$ cat src/rtl/mips_multicycle_ctrl.sv
// Multicycle MIPS control FSM: sequences fetch/decode/execute/mem/writeback and drives datapath controls.
// Latency: lw 5, sw/R-type/addi 4, beq/j 3 cycles with memready_i tied high; outputs are combinational from state.
// Backpressure: FETCH, MEMRD and MEMWR hold until memready_i; a stall of TIMEOUT cycles (if nonzero) traps to ERR.
//
// Ports:
//   clk_i, reset_i        : clock and synchronous active-high reset
//   op_i, funct_i         : instr[31:26] and instr[5:0] from the instruction register
//   zero_i                : ALU zero flag (qualifies the beq PC write)
//   memready_i            : shared memory port completes the current access this cycle
//   pcen_o .. pcsrc_o     : datapath enables, strobes and mux selects
//   alucontrol_o          : ALU operation code
//   state_o, err_o        : debug state and sticky error flag
module mips_multicycle_ctrl #(
  parameter int unsigned TIMEOUT = 255
) (
  input  logic       clk_i,
  input  logic       reset_i,
  input  logic [5:0] op_i,
  input  logic [5:0] funct_i,
  input  logic       zero_i,
  input  logic       memready_i,
  output logic       pcen_o,
  output logic       iord_o,
  output logic       memwrite_o,
  output logic       irwrite_o,
  output logic       regwrite_o,
  output logic       regdst_o,
  output logic       memtoreg_o,
  output logic       alusrca_o,
  output logic [1:0] alusrcb_o,
  output logic [1:0] pcsrc_o,
  output logic [2:0] alucontrol_o,
  output logic [3:0] state_o,
  output logic       err_o
);

  typedef enum logic [3:0] {
    S_FETCH   = 4'd0,
    S_DECODE  = 4'd1,
    S_MEMADR  = 4'd2,
    S_MEMRD   = 4'd3,
    S_MEMWB   = 4'd4,
    S_MEMWR   = 4'd5,
    S_RTYPEEX = 4'd6,
    S_RTYPEWB = 4'd7,
    S_BEQEX   = 4'd8,
    S_ADDIEX  = 4'd9,
    S_ADDIWB  = 4'd10,
    S_JEX     = 4'd11,
    S_ERR     = 4'd15
  } state_e;

  typedef enum logic [1:0] {
    ALUOP_ADD   = 2'd0,
    ALUOP_SUB   = 2'd1,
    ALUOP_FUNCT = 2'd2
  } aluop_e;

  localparam logic [5:0] OP_RTYPE = 6'b000000;
  localparam logic [5:0] OP_J     = 6'b000010;
  localparam logic [5:0] OP_BEQ   = 6'b000100;
  localparam logic [5:0] OP_ADDI  = 6'b001000;
  localparam logic [5:0] OP_LW    = 6'b100011;
  localparam logic [5:0] OP_SW    = 6'b101011;

  // Stall counter only needs to reach TIMEOUT.
  localparam int unsigned CW = (TIMEOUT < 2) ? 1 : $clog2(TIMEOUT + 1);

  state_e          state_q, state_d;
  logic            err_q, err_d;
  logic [CW-1:0]   cnt_q, cnt_d;

  logic            waiting;
  logic            timeout_hit;
  logic            funct_ok;
  logic [2:0]      funct_alu;

  // Datapath controls before reset gating.
  logic            pcwrite;
  logic            branch;
  logic            irwrite;
  logic            memwrite;
  logic            regwrite;
  aluop_e          aluop;

  // R-type function decode; unknown functs fall back to add and flag illegal.
  always_comb begin
    funct_alu = 3'b010;
    funct_ok  = 1'b1;
    case (funct_i)
      6'b100000: funct_alu = 3'b010;
      6'b100010: funct_alu = 3'b110;
      6'b100100: funct_alu = 3'b000;
      6'b100101: funct_alu = 3'b001;
      6'b101010: funct_alu = 3'b111;
      default:   funct_ok  = 1'b0;
    endcase
  end

  // A memory-facing state that is still waiting on the memory this cycle.
  assign waiting = ((state_q == S_FETCH) || (state_q == S_MEMRD) || (state_q == S_MEMWR)) && !memready_i;

  // The trap fires on the stalled cycle that brings the count to TIMEOUT;
  // memready_i high on that cycle clears waiting, so completion wins.
  assign timeout_hit = (TIMEOUT != 0) && waiting && ((32'(cnt_q) + 32'd1) >= TIMEOUT);

  // Next-state logic.
  always_comb begin
    state_d = state_q;
    case (state_q)
      S_FETCH:   if (memready_i) state_d = S_DECODE;
      S_DECODE: begin
        case (op_i)
          OP_LW, OP_SW: state_d = S_MEMADR;
          OP_RTYPE:     state_d = S_RTYPEEX;
          OP_BEQ:       state_d = S_BEQEX;
          OP_ADDI:      state_d = S_ADDIEX;
          OP_J:         state_d = S_JEX;
          default:      state_d = S_ERR;
        endcase
      end
      S_MEMADR:  state_d = (op_i == OP_SW) ? S_MEMWR : S_MEMRD;
      S_MEMRD:   if (memready_i) state_d = S_MEMWB;
      S_MEMWB:   state_d = S_FETCH;
      S_MEMWR:   if (memready_i) state_d = S_FETCH;
      S_RTYPEEX: state_d = funct_ok ? S_RTYPEWB : S_ERR;
      S_RTYPEWB: state_d = S_FETCH;
      S_BEQEX:   state_d = S_FETCH;
      S_ADDIEX:  state_d = S_ADDIWB;
      S_ADDIWB:  state_d = S_FETCH;
      S_JEX:     state_d = S_FETCH;
      S_ERR:     state_d = S_ERR;
      default:   state_d = S_ERR;
    endcase
    if (timeout_hit) state_d = S_ERR;
  end

  // Counter runs only across consecutive stalled cycles of the same state.
  assign cnt_d = (waiting && (state_d == state_q)) ? cnt_q + CW'(1) : '0;
  assign err_d = err_q | (state_d == S_ERR);

  always_ff @(posedge clk_i) begin
    if (reset_i) begin
      state_q <= S_FETCH;
      err_q   <= 1'b0;
      cnt_q   <= '0;
    end else begin
      state_q <= state_d;
      err_q   <= err_d;
      cnt_q   <= cnt_d;
    end
  end

  // Output decode from the current state.
  always_comb begin
    pcwrite    = 1'b0;
    branch     = 1'b0;
    irwrite    = 1'b0;
    memwrite   = 1'b0;
    regwrite   = 1'b0;
    iord_o     = 1'b0;
    regdst_o   = 1'b0;
    memtoreg_o = 1'b0;
    alusrca_o  = 1'b0;
    alusrcb_o  = 2'b00;
    pcsrc_o    = 2'b00;
    aluop      = ALUOP_ADD;
    case (state_q)
      S_FETCH: begin
        alusrcb_o = 2'b01;
        pcwrite   = memready_i;
        irwrite   = memready_i;
      end
      S_DECODE:  alusrcb_o = 2'b11;
      S_MEMADR: begin
        alusrca_o = 1'b1;
        alusrcb_o = 2'b10;
      end
      S_MEMRD:   iord_o = 1'b1;
      S_MEMWB: begin
        memtoreg_o = 1'b1;
        regwrite   = 1'b1;
      end
      S_MEMWR: begin
        iord_o   = 1'b1;
        memwrite = 1'b1;
      end
      S_RTYPEEX: begin
        alusrca_o = 1'b1;
        aluop     = ALUOP_FUNCT;
      end
      S_RTYPEWB: begin
        regdst_o = 1'b1;
        regwrite = 1'b1;
      end
      S_BEQEX: begin
        alusrca_o = 1'b1;
        aluop     = ALUOP_SUB;
        pcsrc_o   = 2'b01;
        branch    = 1'b1;
      end
      S_ADDIEX: begin
        alusrca_o = 1'b1;
        alusrcb_o = 2'b10;
      end
      S_ADDIWB:  regwrite = 1'b1;
      S_JEX: begin
        pcsrc_o = 2'b10;
        pcwrite = 1'b1;
      end
      default: ;
    endcase
  end

  always_comb begin
    alucontrol_o = 3'b010;
    case (aluop)
      ALUOP_SUB:   alucontrol_o = 3'b110;
      ALUOP_FUNCT: alucontrol_o = funct_alu;
      default:     alucontrol_o = 3'b010;
    endcase
  end

  // Reset suppresses every write so an interrupted instruction leaves no partial update.
  assign pcen_o     = !reset_i && (pcwrite || (branch && zero_i));
  assign irwrite_o  = !reset_i && irwrite;
  assign memwrite_o = !reset_i && memwrite;
  assign regwrite_o = !reset_i && regwrite;

  assign state_o = state_q;
  assign err_o   = err_q;

endmodule

$ cat config.mk
export PLATFORM = ihp-sg13g2
export DESIGN_NAME = mips_multicycle_ctrl
export DESIGN_NICKNAME = d
export VERILOG_FILES = /design/src/rtl/mips_multicycle_ctrl.sv
export SDC_FILE = /design/constraint.sdc
export NUM_CORES = 1
export LEC_CHECK = 0
export ABC_AREA = 0
export BUFFER_PORTS_ARGS = -buffer_cell sg13g2_buf_2
export CORE_AREA = 20 20 85 88
export CTS_BUF_LIST = sg13g2_buf_8
export CTS_CLUSTER_SIZE = 8
export DETAILED_ROUTE_END_ITERATION = 12
export DIE_AREA = 0 0 105 108
export PLACE_DENSITY_LB_ADDON = 0.05
export SETUP_SLACK_MARGIN = 0.15
export SYNTH_ARGS = -nofsm -noshare
export SYNTH_HDL_FRONTEND = slang
export SYNTH_SLANG_ARGS = --single-unit
$ cat constraint.sdc
create_clock -name clk_i -period 1.25 [get_ports clk_i]
set_input_delay 0.0625 -clock clk_i [delete_from_list [all_inputs] [get_ports clk_i]]
set_output_delay 0.0625 -clock clk_i [all_outputs]
set_load 0.005 [all_outputs]
======== Word-level counts from Yosys, hierarchy flattened ========
Index checks and enable logic that the tools add are counted.
operators by class
  add/sub/neg operators ................... 2
  order comparisons ....................... 1
  equal/unequal tests ..................... 25
  multiplexer cells ....................... 23
  bitwise gates (word level) .............. 2
  reductions and logical operators ........ 23
operators with widths
  operator                                                           count
  equality test 6 bit, second input constant                         7
  one-hot mux 4 bit (8 select lines)                                 1
  equality test 4 bit, second input constant                         5
  2-to-1 mux 4 bit                                                   5
  one-hot mux 4 bit (5 select lines)                                 1
  equality test 4 x 3 -> 1 bit, second input constant                4
  one-hot mux 3 bit (4 select lines)                                 1
  OR reduction 5 bit                                                 2
  adder 8 x 1 -> 9 bit, second input constant                        1
  greater-or-equal comparator 9 x 8 -> 1 bit, second input constant  1
  2-to-1 mux 1 bit                                                   9
  adder 8 x 1 -> 8 bit, second input constant                        1
  equality test 4 x 2 -> 1 bit, second input constant                2
  logical AND 1 bit                                                  8
  one-hot mux 2 bit (2 select lines)                                 2
  OR reduction 2 bit                                                 4
  equality test 6 x 2 -> 1 bit, second input constant                1
  equality test 6 x 3 -> 1 bit, second input constant                1
  equality test 6 x 4 -> 1 bit, second input constant                1
  zero test 6 bit                                                    1
  one-hot mux 2 bit (3 select lines)                                 1
  one-hot mux 3 bit (2 select lines)                                 1
  equality test 4 x 1 -> 1 bit, second input constant                1
  equality test 4 bit                                                1
  11 further kinds                                                   14
word-level totals
  flip-flop bits (word level) ............. 13
  bits of input ports ..................... 16
  output and inout bits ................... 20
  word-level logic and storage cells ...... 79

======== Longest topological paths before layout ========
Gate-level depths: netlist (run 1).
  word-level depth ........................ 10
  gate-level depth with buffers ........... 8
  gate-level depth less buffers ........... 6

======== Least setup slack after synthesis (run 1) ========
OpenSTA, ideal clock, no wires.
  path kind ............................... reg-to-reg
  start ................................... register state_q[0], in the netlist state_o[0]
  end ..................................... register cnt_q[1]
  data arrival time ....................... 1.118 ns
  setup slack ............................. -0.009 ns
  stages on the path, launching flop included .. 8
  path buffers ............................ 1
  clock period less this slack ............ 1.259 ns
  cells stage by stage .................... dfrbpq_1 buf_16 xnor2_1 mux2_2 nand4_1 and4_1 xnor2_1 nor4_1
between the ends
  longest elaborated chain between the ends .. 10
ends and longest elaborated chain
  item                                                                        RTL line  RTL
  from (decl)                                                                 69        state_e state_q, state_d;
  from (signal assigned)                                                      148       state_q <= state_d;
  branches (longest 7 deep; another with one-hot mux 4 bit (8 select lines))  -
  logical AND 1 bit *                                                         139       assign cnt_d = (waiting && (state_d == state_q)) ? cnt_q + CW'(1) : '0;
  inverter 1 bit (no source line) *                                           -
  OR reduction 2 bit (no source line) *                                       -
  to (signal assigned)                                                        150       cnt_q <= cnt_d;
  to (decl)                                                                   71        logic [CW-1:0] cnt_q, cnt_d;
Every way passes the cells marked *.
A chain may end at the register's enable or synchronous reset.

======== Worst setup path in the final report (run 1) ========
  start ................................... register state_q[1], in the netlist state_o[1]
  end ..................................... register cnt_q[3]
Same word-level chain as after synthesis.

==> impl_metrics.toml, run 1 <==
[sta]
fanout_violations = 0
setup_tns_after_final_layout_ns = -0.00519
timing.clock.skew_ns = 0.00125
normalized_max_slew_margin_pct = 91.8
achievable-frequency_mhz = 797
setup_viol = 1
worstMarginPinSlew_ns = 0.205
timing.final.crit_share_pct = 100
final.min_clock_period_ns = 1.26
drv_slew = 0
final_hold_viol_count = 0
final_critical_path_setup_slack_ns = -0.00519
grt_setup_unrepaired = "yes"

[clock_network]
clockBufferDepth = 2
htreeDepth = 1
cts_sinks = 13
worstSkewPairLatency_ns = 0.13
postCtsHoldBufs = 0
path_clk_slew_ns = 0.03
clock_tree_from_tritoncts = "built"
clock-root-buffer = "sg13g2_buf_8"
cts_buffers = 3

[global_routing]
first_global_vias = 1291
antenna_found_initial = 0
globalRoute.totalOverflow = 0
track_usage_pct = 6.47
grt_pass1_wl_um = 8320
largest_net_degree_at_the_start_of_global_routing = 9

[floorplanning]
well_tap_count = 0
die_area_um2 = 11300
start_util_pct = 48.6
core_um2 = 4160
floorplan.io_pins = 36
die_height_um = 108
die_x_um = 105
rows = 17

[power_and_ir_drop]
power_per_cell_area_nw_per_um2 = 904
cellLeakagePower_nw = 83.2
vdd_ir_drop_max_mv = 8.79

[detailed_routing]
firstDrtPassIters = 4
vias = 1427
detailedRoute.firstIterationViolations = 114
drc = 0
postRouteWirelength_um = 5550
avgRoutedWirePerCell_um = 21.7
antenna_left = 0
via_density = 5.57

[placement]
place.detailed.hpwl_um = 4060
globalplace.congestion = 0.493
pre_cts_slack_ns = -0.0438
port-buffer-count = 35

[final_layout]
multiInputGateArea_um2 = 1390
design.final.nets = 273
layout_commonest_cell = "sg13g2_buf_1"
fin_util_pct = 74.4
num_antenna_cells = 0
area_growth_pct = 53.2
top_library_cells_by_usage_in_the_layout_fill_and_taps_aside = "sg13g2_buf_1 (48), sg13g2_buf_2 (37), sg13g2_nand2_1 (15), sg13g2_nor2_1 (14), sg13g2_tiehi (13)"
seqCellArea_um2 = 644
filler_cell_count = 208
drive_above_1_share_pct = 30.9

[worst_setup_path]
crit_buf_inv = 1
cp_slowest_stage_delay_ns = 0.23
setup.worst_path.class = "flop to flop"
worstPathArrival_ns = 1.24
crit_path_top_delay_cell = "sg13g2_dfrbpq_2"
cp-start-kind = "flop"
worstPathMaxFanout = 8
crit_chain = "xnor2_1, mux2_2, nand4_1, and4_1, xnor2_1, buf_4, nor4_2"
cpLargestDelayFamily = "simple AND/OR/NAND/NOR gates"
worst_setup_path_end_kind = "flop"
cell_with_the_most_instances_on_the_worst_path = "sg13g2_xnor2_1"
cp_data_required_time_ns = 1.23

[logic_synthesis]
yosys_warning_count = 1
sequential_element_share_of_the_synthesized_area_pct = 31.5
synth_cell_types = 32
syn_std_cell_area_um2 = 2020
postSynthAreaPerCell_um2 = 13.2
synthFlopType = "sg13g2_dfrbpq_1"
postSynthRegisterBits = 13
synthesis.instances = 153

[job]
cap_viol_max_count = 0

[run_status]
violations_in_the_final_reports = "negative setup slack"
run_status = "finished, violations left"

[worst_hold_path]
hold_path_class = "input port to flop"
## sequential cells by signal, summed over array words and instances, names as in the netlist
name and count:
err_o 1, state_o 4, cnt_q 8
## layer usage
layer	share of wire, %	vias to the layer above	global-route usage, %	wire length, um
Metal5	0	-	0	0
Metal4	3.1	0	0	172
Metal3	39	44	8.03	2140
Metal1	-	740	-	-
Metal2	58	643	19.1	3240
## stage by stage
stage / instances / hold slack, ns / total power [mW] / cell area, um2
2_1_floorplan: 165 / 0.191 / 1.53 / 2120
3_5_place_dp: 226 / 0.296 / 2.03 / 2590
4_1_cts: 244 / 0.195 / 2.58 / 2940
3_3_place_gp: 226 / 0.287 / 2.01 / 2590
6_report: 256 / 0.208 / 2.80 / 3100
5_1_grt: 256 / 0.226 / 2.97 / 3100
## final cells by class
type	count	share of cell area, %
clock buffer	3	2.28
clock inverter	1	0.176
inverter	9	1.70
multi-input combinational	124	44.7
sequential	13	20.8
tie	13	3.04
timing repair buffer	93	27.3
## worst paths after layout
check	startpoint	to	slack (ns)	depth (start not counted)
setup / recovery	state_o[1]	cnt_q[3]	-0.005	7
hold / removal	reset_i	cnt_q[4]	0.21	4
setup reg to reg	state_o[1]	cnt_q[3]	-0.005	7
hold reg to reg	err_o	err_o	0.30	2
## cells in the mapped netlist (2+ instances only)
master	instances	area (um2)
sg13g2_nor2_1	18	131
sg13g2_nand2_1	16	116
sg13g2_nor3_1	15	136
sg13g2_dfrbpq_1	13	637
sg13g2_a21oi_1	9	81.6
sg13g2_inv_1	9	49.0
sg13g2_nor4_1	9	98.0
sg13g2_nand2b_1	7	63.5
sg13g2_nor2b_1	7	63.5
sg13g2_xor2_1	7	102
sg13g2_nand3_1	5	45.4
sg13g2_o21ai_1	4	36.3
sg13g2_or2_1	4	36.3
sg13g2_xnor2_1	4	58.1
sg13g2_a221oi_1	3	43.5
sg13g2_buf_1	3	21.8
sg13g2_a22oi_1	2	21.7
sg13g2_and4_1	2	29.0
sg13g2_nand4_1	2	21.8
sg13g2_or3_1	2	25.4
## power by group
part / switching, mW / internal [mW] / total, mW
registers: 0.0659 / 0.688 / 0.754
logic: 0.895 / 0.874 / 1.77
clock network: 0.0990 / 0.179 / 0.279
## cell families (layout without fill, tap and decap cells)
kind of cell / Yosys count / in the layout / synth area share (%)
buffers and inverters: 15 / 106 / 7.35
other: 1 / 13 / 0.359
and+or+nand+nor: 92 / 92 / 41.3
xor gates and xnor gates: 11 / 11 / 7.89
AOI/OAI and AO/OA: 19 / 19 / 9.68
DFF: 13 / 13 / 31.5
muxes: 2 / 2 / 1.88
## worst min-delay path, cell delays in order
cell and delay [ns]:
sg13g2_buf_2 0.09, sg13g2_nor2_1 0.06, sg13g2_nand2_1 0.04, sg13g2_nor3_2 0.04
## repair_timing
| action | 4_1_cts | 5_1_grt |
|---|---|---|
| setup endpoints to repair | 13 | 18 |
| setup buffers | 14 | 12 |
| resized for setup | 24 | 14 |
| pin swaps | 11 | 14 |
No activity file was read; power rests on OpenSTA's default activity.
==> inputs of run 2 (changes only) <==
- CORE_AREA: 20 20 85 88 -> 20 20 83 86
- DIE_AREA: 0 0 105 108 -> 0 0 103 106
- SKIP_CTS_REPAIR_TIMING: not set -> 1
- clock period: 1.25 -> 1.6 ns (I/O delays scaled with it)
==> run 2 against run 1 <==
Largest power group unchanged. Global-route usage shrank 0.32 points. Critical path depth is the same. The flow now finishes without violations. Hold slack lost 0.13 ns. Clock power shrank 22%. Final cell count shrank 18%. Highest routed layer unchanged. Critical endpoint is now cnt_q[5]. Sequential share of layout area grew 4.5 points. Non-clock buffer count shrank 45.
==> impl_metrics.toml, run 2 (same netlist as run 1, synthesis figures left out) <==
[run_status]
run_status = "complete, no violations"

[final_layout]
num_antenna_cells = 0
layout_commonest_cell = "sg13g2_buf_2"
drive_above_1_share_pct = 22.7
final_std_cells_w_o_fill = 211
filler_cell_count = 207
largest_register_ffs = 8
multiInputGateArea_um2 = 1240
seqCellArea_um2 = 640
top_library_cells_by_usage_in_the_layout_fill_and_taps_aside = "sg13g2_buf_2 (38), sg13g2_nor2_1 (18), sg13g2_nor3_1 (15), sg13g2_nand2_1 (15), sg13g2_tiehi (13)"
top_register = "cnt_q"
fin_util_pct = 67.1
design.final.nets = 228
area_growth_pct = 25.1

[floorplanning]
start_util_pct = 53.6
die_height_um = 106
rows = 16
well_tap_count = 0
core_um2 = 3770
die_x_um = 103
die_area_um2 = 10900
floorplan.io_pins = 36

[clock_network]
worstSkewPairLatency_ns = 0.13
clock-root-buffer = "sg13g2_buf_8"
cts_sinks = 13
clockBufferDepth = 2
path_clk_slew_ns = 0.03
htreeDepth = 1
clock_tree_from_tritoncts = "built"
cts_buffers = 3

[worst_setup_path]
rr_startpoint = "cnt_q[1]"
worstRegToRegCells = 7
worstPathArrival_ns = 1.34
worst_setup_path_end_kind = "flop"
crit_path_top_delay_cell = "sg13g2_dfrbpq_1"
setup.worst_path.class = "flop to flop"
reg2reg_end = "cnt_q[5]"
cp_data_required_time_ns = 1.58
worstPathMaxFanout = 8
cp-start-kind = "flop"
cell_with_the_most_instances_on_the_worst_path = "sg13g2_nand4_1"
cp_slowest_stage_delay_ns = 0.22
r2r_slack_ns = 0.24
crit_chain = "nand4_1, nor2_1, nand4_1, and4_1, xnor2_1, buf_8, nor4_1"

[detailed_routing]
postRouteWirelength_um = 4690
route.metal4.wl_um = 121
detailedRoute.firstIterationViolations = 92
vias = 1214
routed-wl-metal3_um = 1870
firstDrtPassIters = 4
antenna_left = 0
avgRoutedWirePerCell_um = 22.2
drc = 0
wl_metal2_um = 2700
via_density = 5.75

[global_routing]
largest_net_degree_at_the_start_of_global_routing = 9
antenna_found_initial = 0
grt_pass1_wl_um = 7440
first_global_vias = 1207
globalRoute.totalOverflow = 0
track_usage_pct = 6.15

[placement]
globalplace.congestion = 0.528
place.detailed.hpwl_um = 3830
port-buffer-count = 35
place_inst = 203

[worst_hold_path]
hold_path.startpoint = "reset_i"
hold_path_class = "input port to flop"
hold_end = "state_o[2]"
worst_hold_path.num_cells = 2

[power_and_ir_drop]
p_switching_mw = 0.656
internal_power_mw = 1.12
combPwrFrac_pct = 55.2
power.share.sequential_pct = 32.6
cellLeakagePower_nw = 88.9
vdd_ir_drop_max_mv = 23.6
power.share.clock_pct = 12.2
sw_frac_of_total_pct = 36.8
power_per_cell_area_nw_per_um2 = 704
total_power_mw = 1.78

[sta]
achievable-frequency_mhz = 735
timing.final.crit_share_pct = 85.1
drv_slew = 0
final_hold_viol_count = 0
setup_tns_after_final_layout_ns = 0
setup_viol = 0
worstMarginPinSlew_ns = 0.185
hold-worst-slack_ns = 0.0816
timing.clock.skew_ns = 0.000240
grt_setup_unrepaired = "no"
normalized_max_slew_margin_pct = 92.6
final.min_clock_period_ns = 1.36
fanout_violations = 0

[job]
cap_viol_max_count = 0
run 2: cell types whose count changed in the layout (fill, tap and decap cells not counted), sizes merged:
cell | previous run | this run
buf | 96 | 51
run 2: worst max path at each step:
stage	startpoint	end	cells past startpoint	slack (ns)
detailed placement	state_o[1]	cnt_q[6]	7	0.04
finish	cnt_q[1]	cnt_q[5]	7	0.24
floorplan	state_o[0]	cnt_q[1]	7	0.34
global placement	state_o[0]	cnt_q[5]	6	0.14
CTS	state_o[1]	cnt_q[6]	7	0.02
global route	cnt_q[1]	cnt_q[1]	7	0.12
run 2: routing by layer:
metal | share of wire [%] | GRT usage, % | vias up
Metal2 | 58 | 17.1 | 540
Metal1 | - | - | 643
Metal3 | 40 | 8.72 | 31
Metal5 | 0 | 0 | -
Metal4 | 2.6 | 0 | 0
run 2: cell type report:
class | instances | share of cell area [%]
Clock buffer | 3 | 2.80
Clock inverter | 1 | 0.215
Inverter | 9 | 1.94
Multi-Input combinational cell | 124 | 48.9
Sequential cell | 13 | 25.3
Tie cell | 13 | 3.73
Timing Repair Buffer | 48 | 17.1
run 2: per-stage QoR:
stage / setup WS, ns / cell area (um2)
2_1_floorplan: 0.341 / 2110
3_3_place_gp: 0.141 / 2390
3_5_place_dp: 0.0363 / 2390
4_1_cts: 0.0183 / 2470
5_1_grt: 0.116 / 2530
6_report: 0.239 / 2530
run 2: critical path: cells and delay by family (launching register included):
kind	cells	cell delay, ns
xor gates and xnor gates	1	0.14
buffers and inverters	1	0.11
DFF	1	0.22
and+or+nand+nor	5	0.75
run 2: power groups by stage:
stage / logic [mW] / registers [mW] / clock network [mW]
floorplan: 0.612 / 0.576 / 0
global placement: 0.818 / 0.576 / 0
detailed placement: 0.835 / 0.579 / 0
CTS: 0.839 / 0.575 / 0.220
global route: 1.09 / 0.586 / 0.232
finish: 0.983 / 0.580 / 0.217
==> inputs of run 3 (changes only) <==
- CELL_PAD_IN_SITES_DETAIL_PLACEMENT: not set -> 0
- CELL_PAD_IN_SITES_GLOBAL_PLACEMENT: not set -> 2
- CORE_AREA: 20 20 83 86 -> 20 20 84 118
- CTS_CLUSTER_SIZE: 8 -> not set
- DIE_AREA: 0 0 103 106 -> 0 0 104 138
==> run 3 against run 2 <==
Critical path depth rose by 1. Non-clock buffer count down 1. First-iteration DRC count decreased by 20%. Routed wire length grew 7.8%. Combinational power about the same. Sequential power grew 3%. Clock skew rose by 0.00068 ns. Count of clock-buffer cells in the layout unchanged. Clock power increased by 2%. Critical path type unchanged. Critical endpoint is now cnt_q[1].
==> impl_metrics.toml, run 3 (same netlist as run 1, synthesis figures left out) <==
[final_layout]
area_growth_pct = 26.4
seqCellArea_um2 = 644
fin_util_pct = 42.4
stdcell_area_um2 = 2560
top_library_cells_by_usage_in_the_layout_fill_and_taps_aside = "sg13g2_buf_2 (38), sg13g2_nor2_1 (17), sg13g2_nand2_1 (16), sg13g2_nor3_1 (15), sg13g2_tiehi (13)"
filler_cell_count = 407
drive_above_1_share_pct = 26.2
design.final.nets = 227
largest_register_ffs = 8
top_register = "cnt_q"
multiInputGateArea_um2 = 1250
final_std_cells_w_o_fill = 210
num_antenna_cells = 0
layout_commonest_cell = "sg13g2_buf_2"

[floorplanning]
floorplan.io_pins = 36
die_height_um = 138
die_x_um = 104
die_area_um2 = 14400
rows = 25
start_util_pct = 33.5
well_tap_count = 0
core_um2 = 6030

[worst_setup_path]
crit_buf_inv = 2
setup.worst_path.class = "flop to flop"
cpLargestDelayFamily = "simple AND/OR/NAND/NOR gates"
worst_setup_path_end_kind = "flop"
cp_slowest_stage_delay_ns = 0.22
worstPathArrival_ns = 1.34
worstPathMaxFanout = 8
rr_startpoint = "state_o[0]"
r2r_slack_ns = 0.24
worstRegToRegCells = 8
reg2reg_end = "cnt_q[1]"
crit_chain = "buf_2, nand2b_1, nor3_1, a22oi_1, and4_1, xnor2_1, buf_8, nor4_1"
worst-path-stages = 8
cp-start-kind = "flop"
cp_data_required_time_ns = 1.58
crit_path_top_delay_cell = "sg13g2_dfrbpq_2"

[power_and_ir_drop]
power_per_cell_area_nw_per_um2 = 716
vdd_ir_drop_max_mv = 7.85
cellLeakagePower_nw = 223
total_power_mw = 1.83

[sta]
achievable-frequency_mhz = 734
final.min_clock_period_ns = 1.36
drv_slew = 0
worstMarginPinSlew_ns = 0.193
timing.clock.skew_ns = 0.000922
fanout_violations = 0
final_hold_viol_count = 0
setup_tns_after_final_layout_ns = 0
timing.final.crit_share_pct = 85.1
normalized_max_slew_margin_pct = 92.3
grt_setup_unrepaired = "no"
setup_viol = 0

[detailed_routing]
drc = 0
antenna_left = 0
detailedRoute.firstIterationViolations = 74
via_density = 5.89
avgRoutedWirePerCell_um = 24.1
firstDrtPassIters = 4
vias = 1236
postRouteWirelength_um = 5060

[clock_network]
clock-root-buffer = "sg13g2_buf_8"
cts_sinks = 13
htreeDepth = 1
cts_buffers = 3
clockBufferDepth = 2
clock_tree_from_tritoncts = "built"
path_clk_slew_ns = 0.03
worstSkewPairLatency_ns = 0.13

[placement]
postPlaceCellArea_um2 = 2380
port-buffer-count = 35
globalplace.congestion = 0.514
place_inst = 201
place.detailed.hpwl_um = 4260

[global_routing]
antenna_found_initial = 0
first_global_vias = 1179
grt_pass1_wl_um = 7750
globalRoute.totalOverflow = 0
largest_net_degree_at_the_start_of_global_routing = 9
track_usage_pct = 4.89

[job]
cap_viol_max_count = 0

[worst_hold_path]
hold_path_class = "input port to flop"
worst_hold_path.num_cells = 4
hold_path.startpoint = "reset_i"
hold_end = "cnt_q[4]"

[run_status]
run_status = "complete, no violations"
==> run 3: per-stage QoR <==
step / hold WS (ns) / setup WS [ns]
floorplan: 0.226 / 0.341
global placement: 0.284 / 0.0522
detailed placement: 0.297 / 0.0351
CTS: 0.171 / 0.0122
global route: 0.192 / 0.134
finish: 0.172 / 0.238
==> run 3: worst max path at each step <==
stage,from,to
finish,state_o[0],cnt_q[1]
global route,state_o[0],cnt_q[1]
CTS,state_o[0],cnt_q[1]
detailed placement,state_o[0],cnt_q[3]
global placement,state_o[0],cnt_q[6]
floorplan,state_o[0],cnt_q[1]
==> run 3: worst min-delay path: stages <==
cell            delay (ns)
sg13g2_buf_2          0.07
sg13g2_nor2_1         0.05
sg13g2_nand2_1        0.04
sg13g2_nor3_1         0.03
==> run 3: routing by layer <==
layer | global-route usage, % | wire length (um)
Metal4 | 0 | 42
Metal2 | 14.7 | 3210
Metal3 | 5.97 | 1800
Metal5 | 0 | 0
==> run 3: power by group <==
part | total (mW) | internal [mW] | switching (mW)
registers | 0.596 | 0.536 | 0.0603
logic | 1.01 | 0.466 | 0.547
clock network | 0.222 | 0.140 | 0.0814
total | 1.83 | 1.14 | 0.689
==> run 3: area by class of cell <==
cell class,instances,area share (%)
repair buffers,47,17.2
tie cells,13,3.69
multi-input cells,124,48.8
clock buffers,3,2.77
clock inverters,1,0.213
inverters,9,2.06
flip-flops and latches,13,25.2
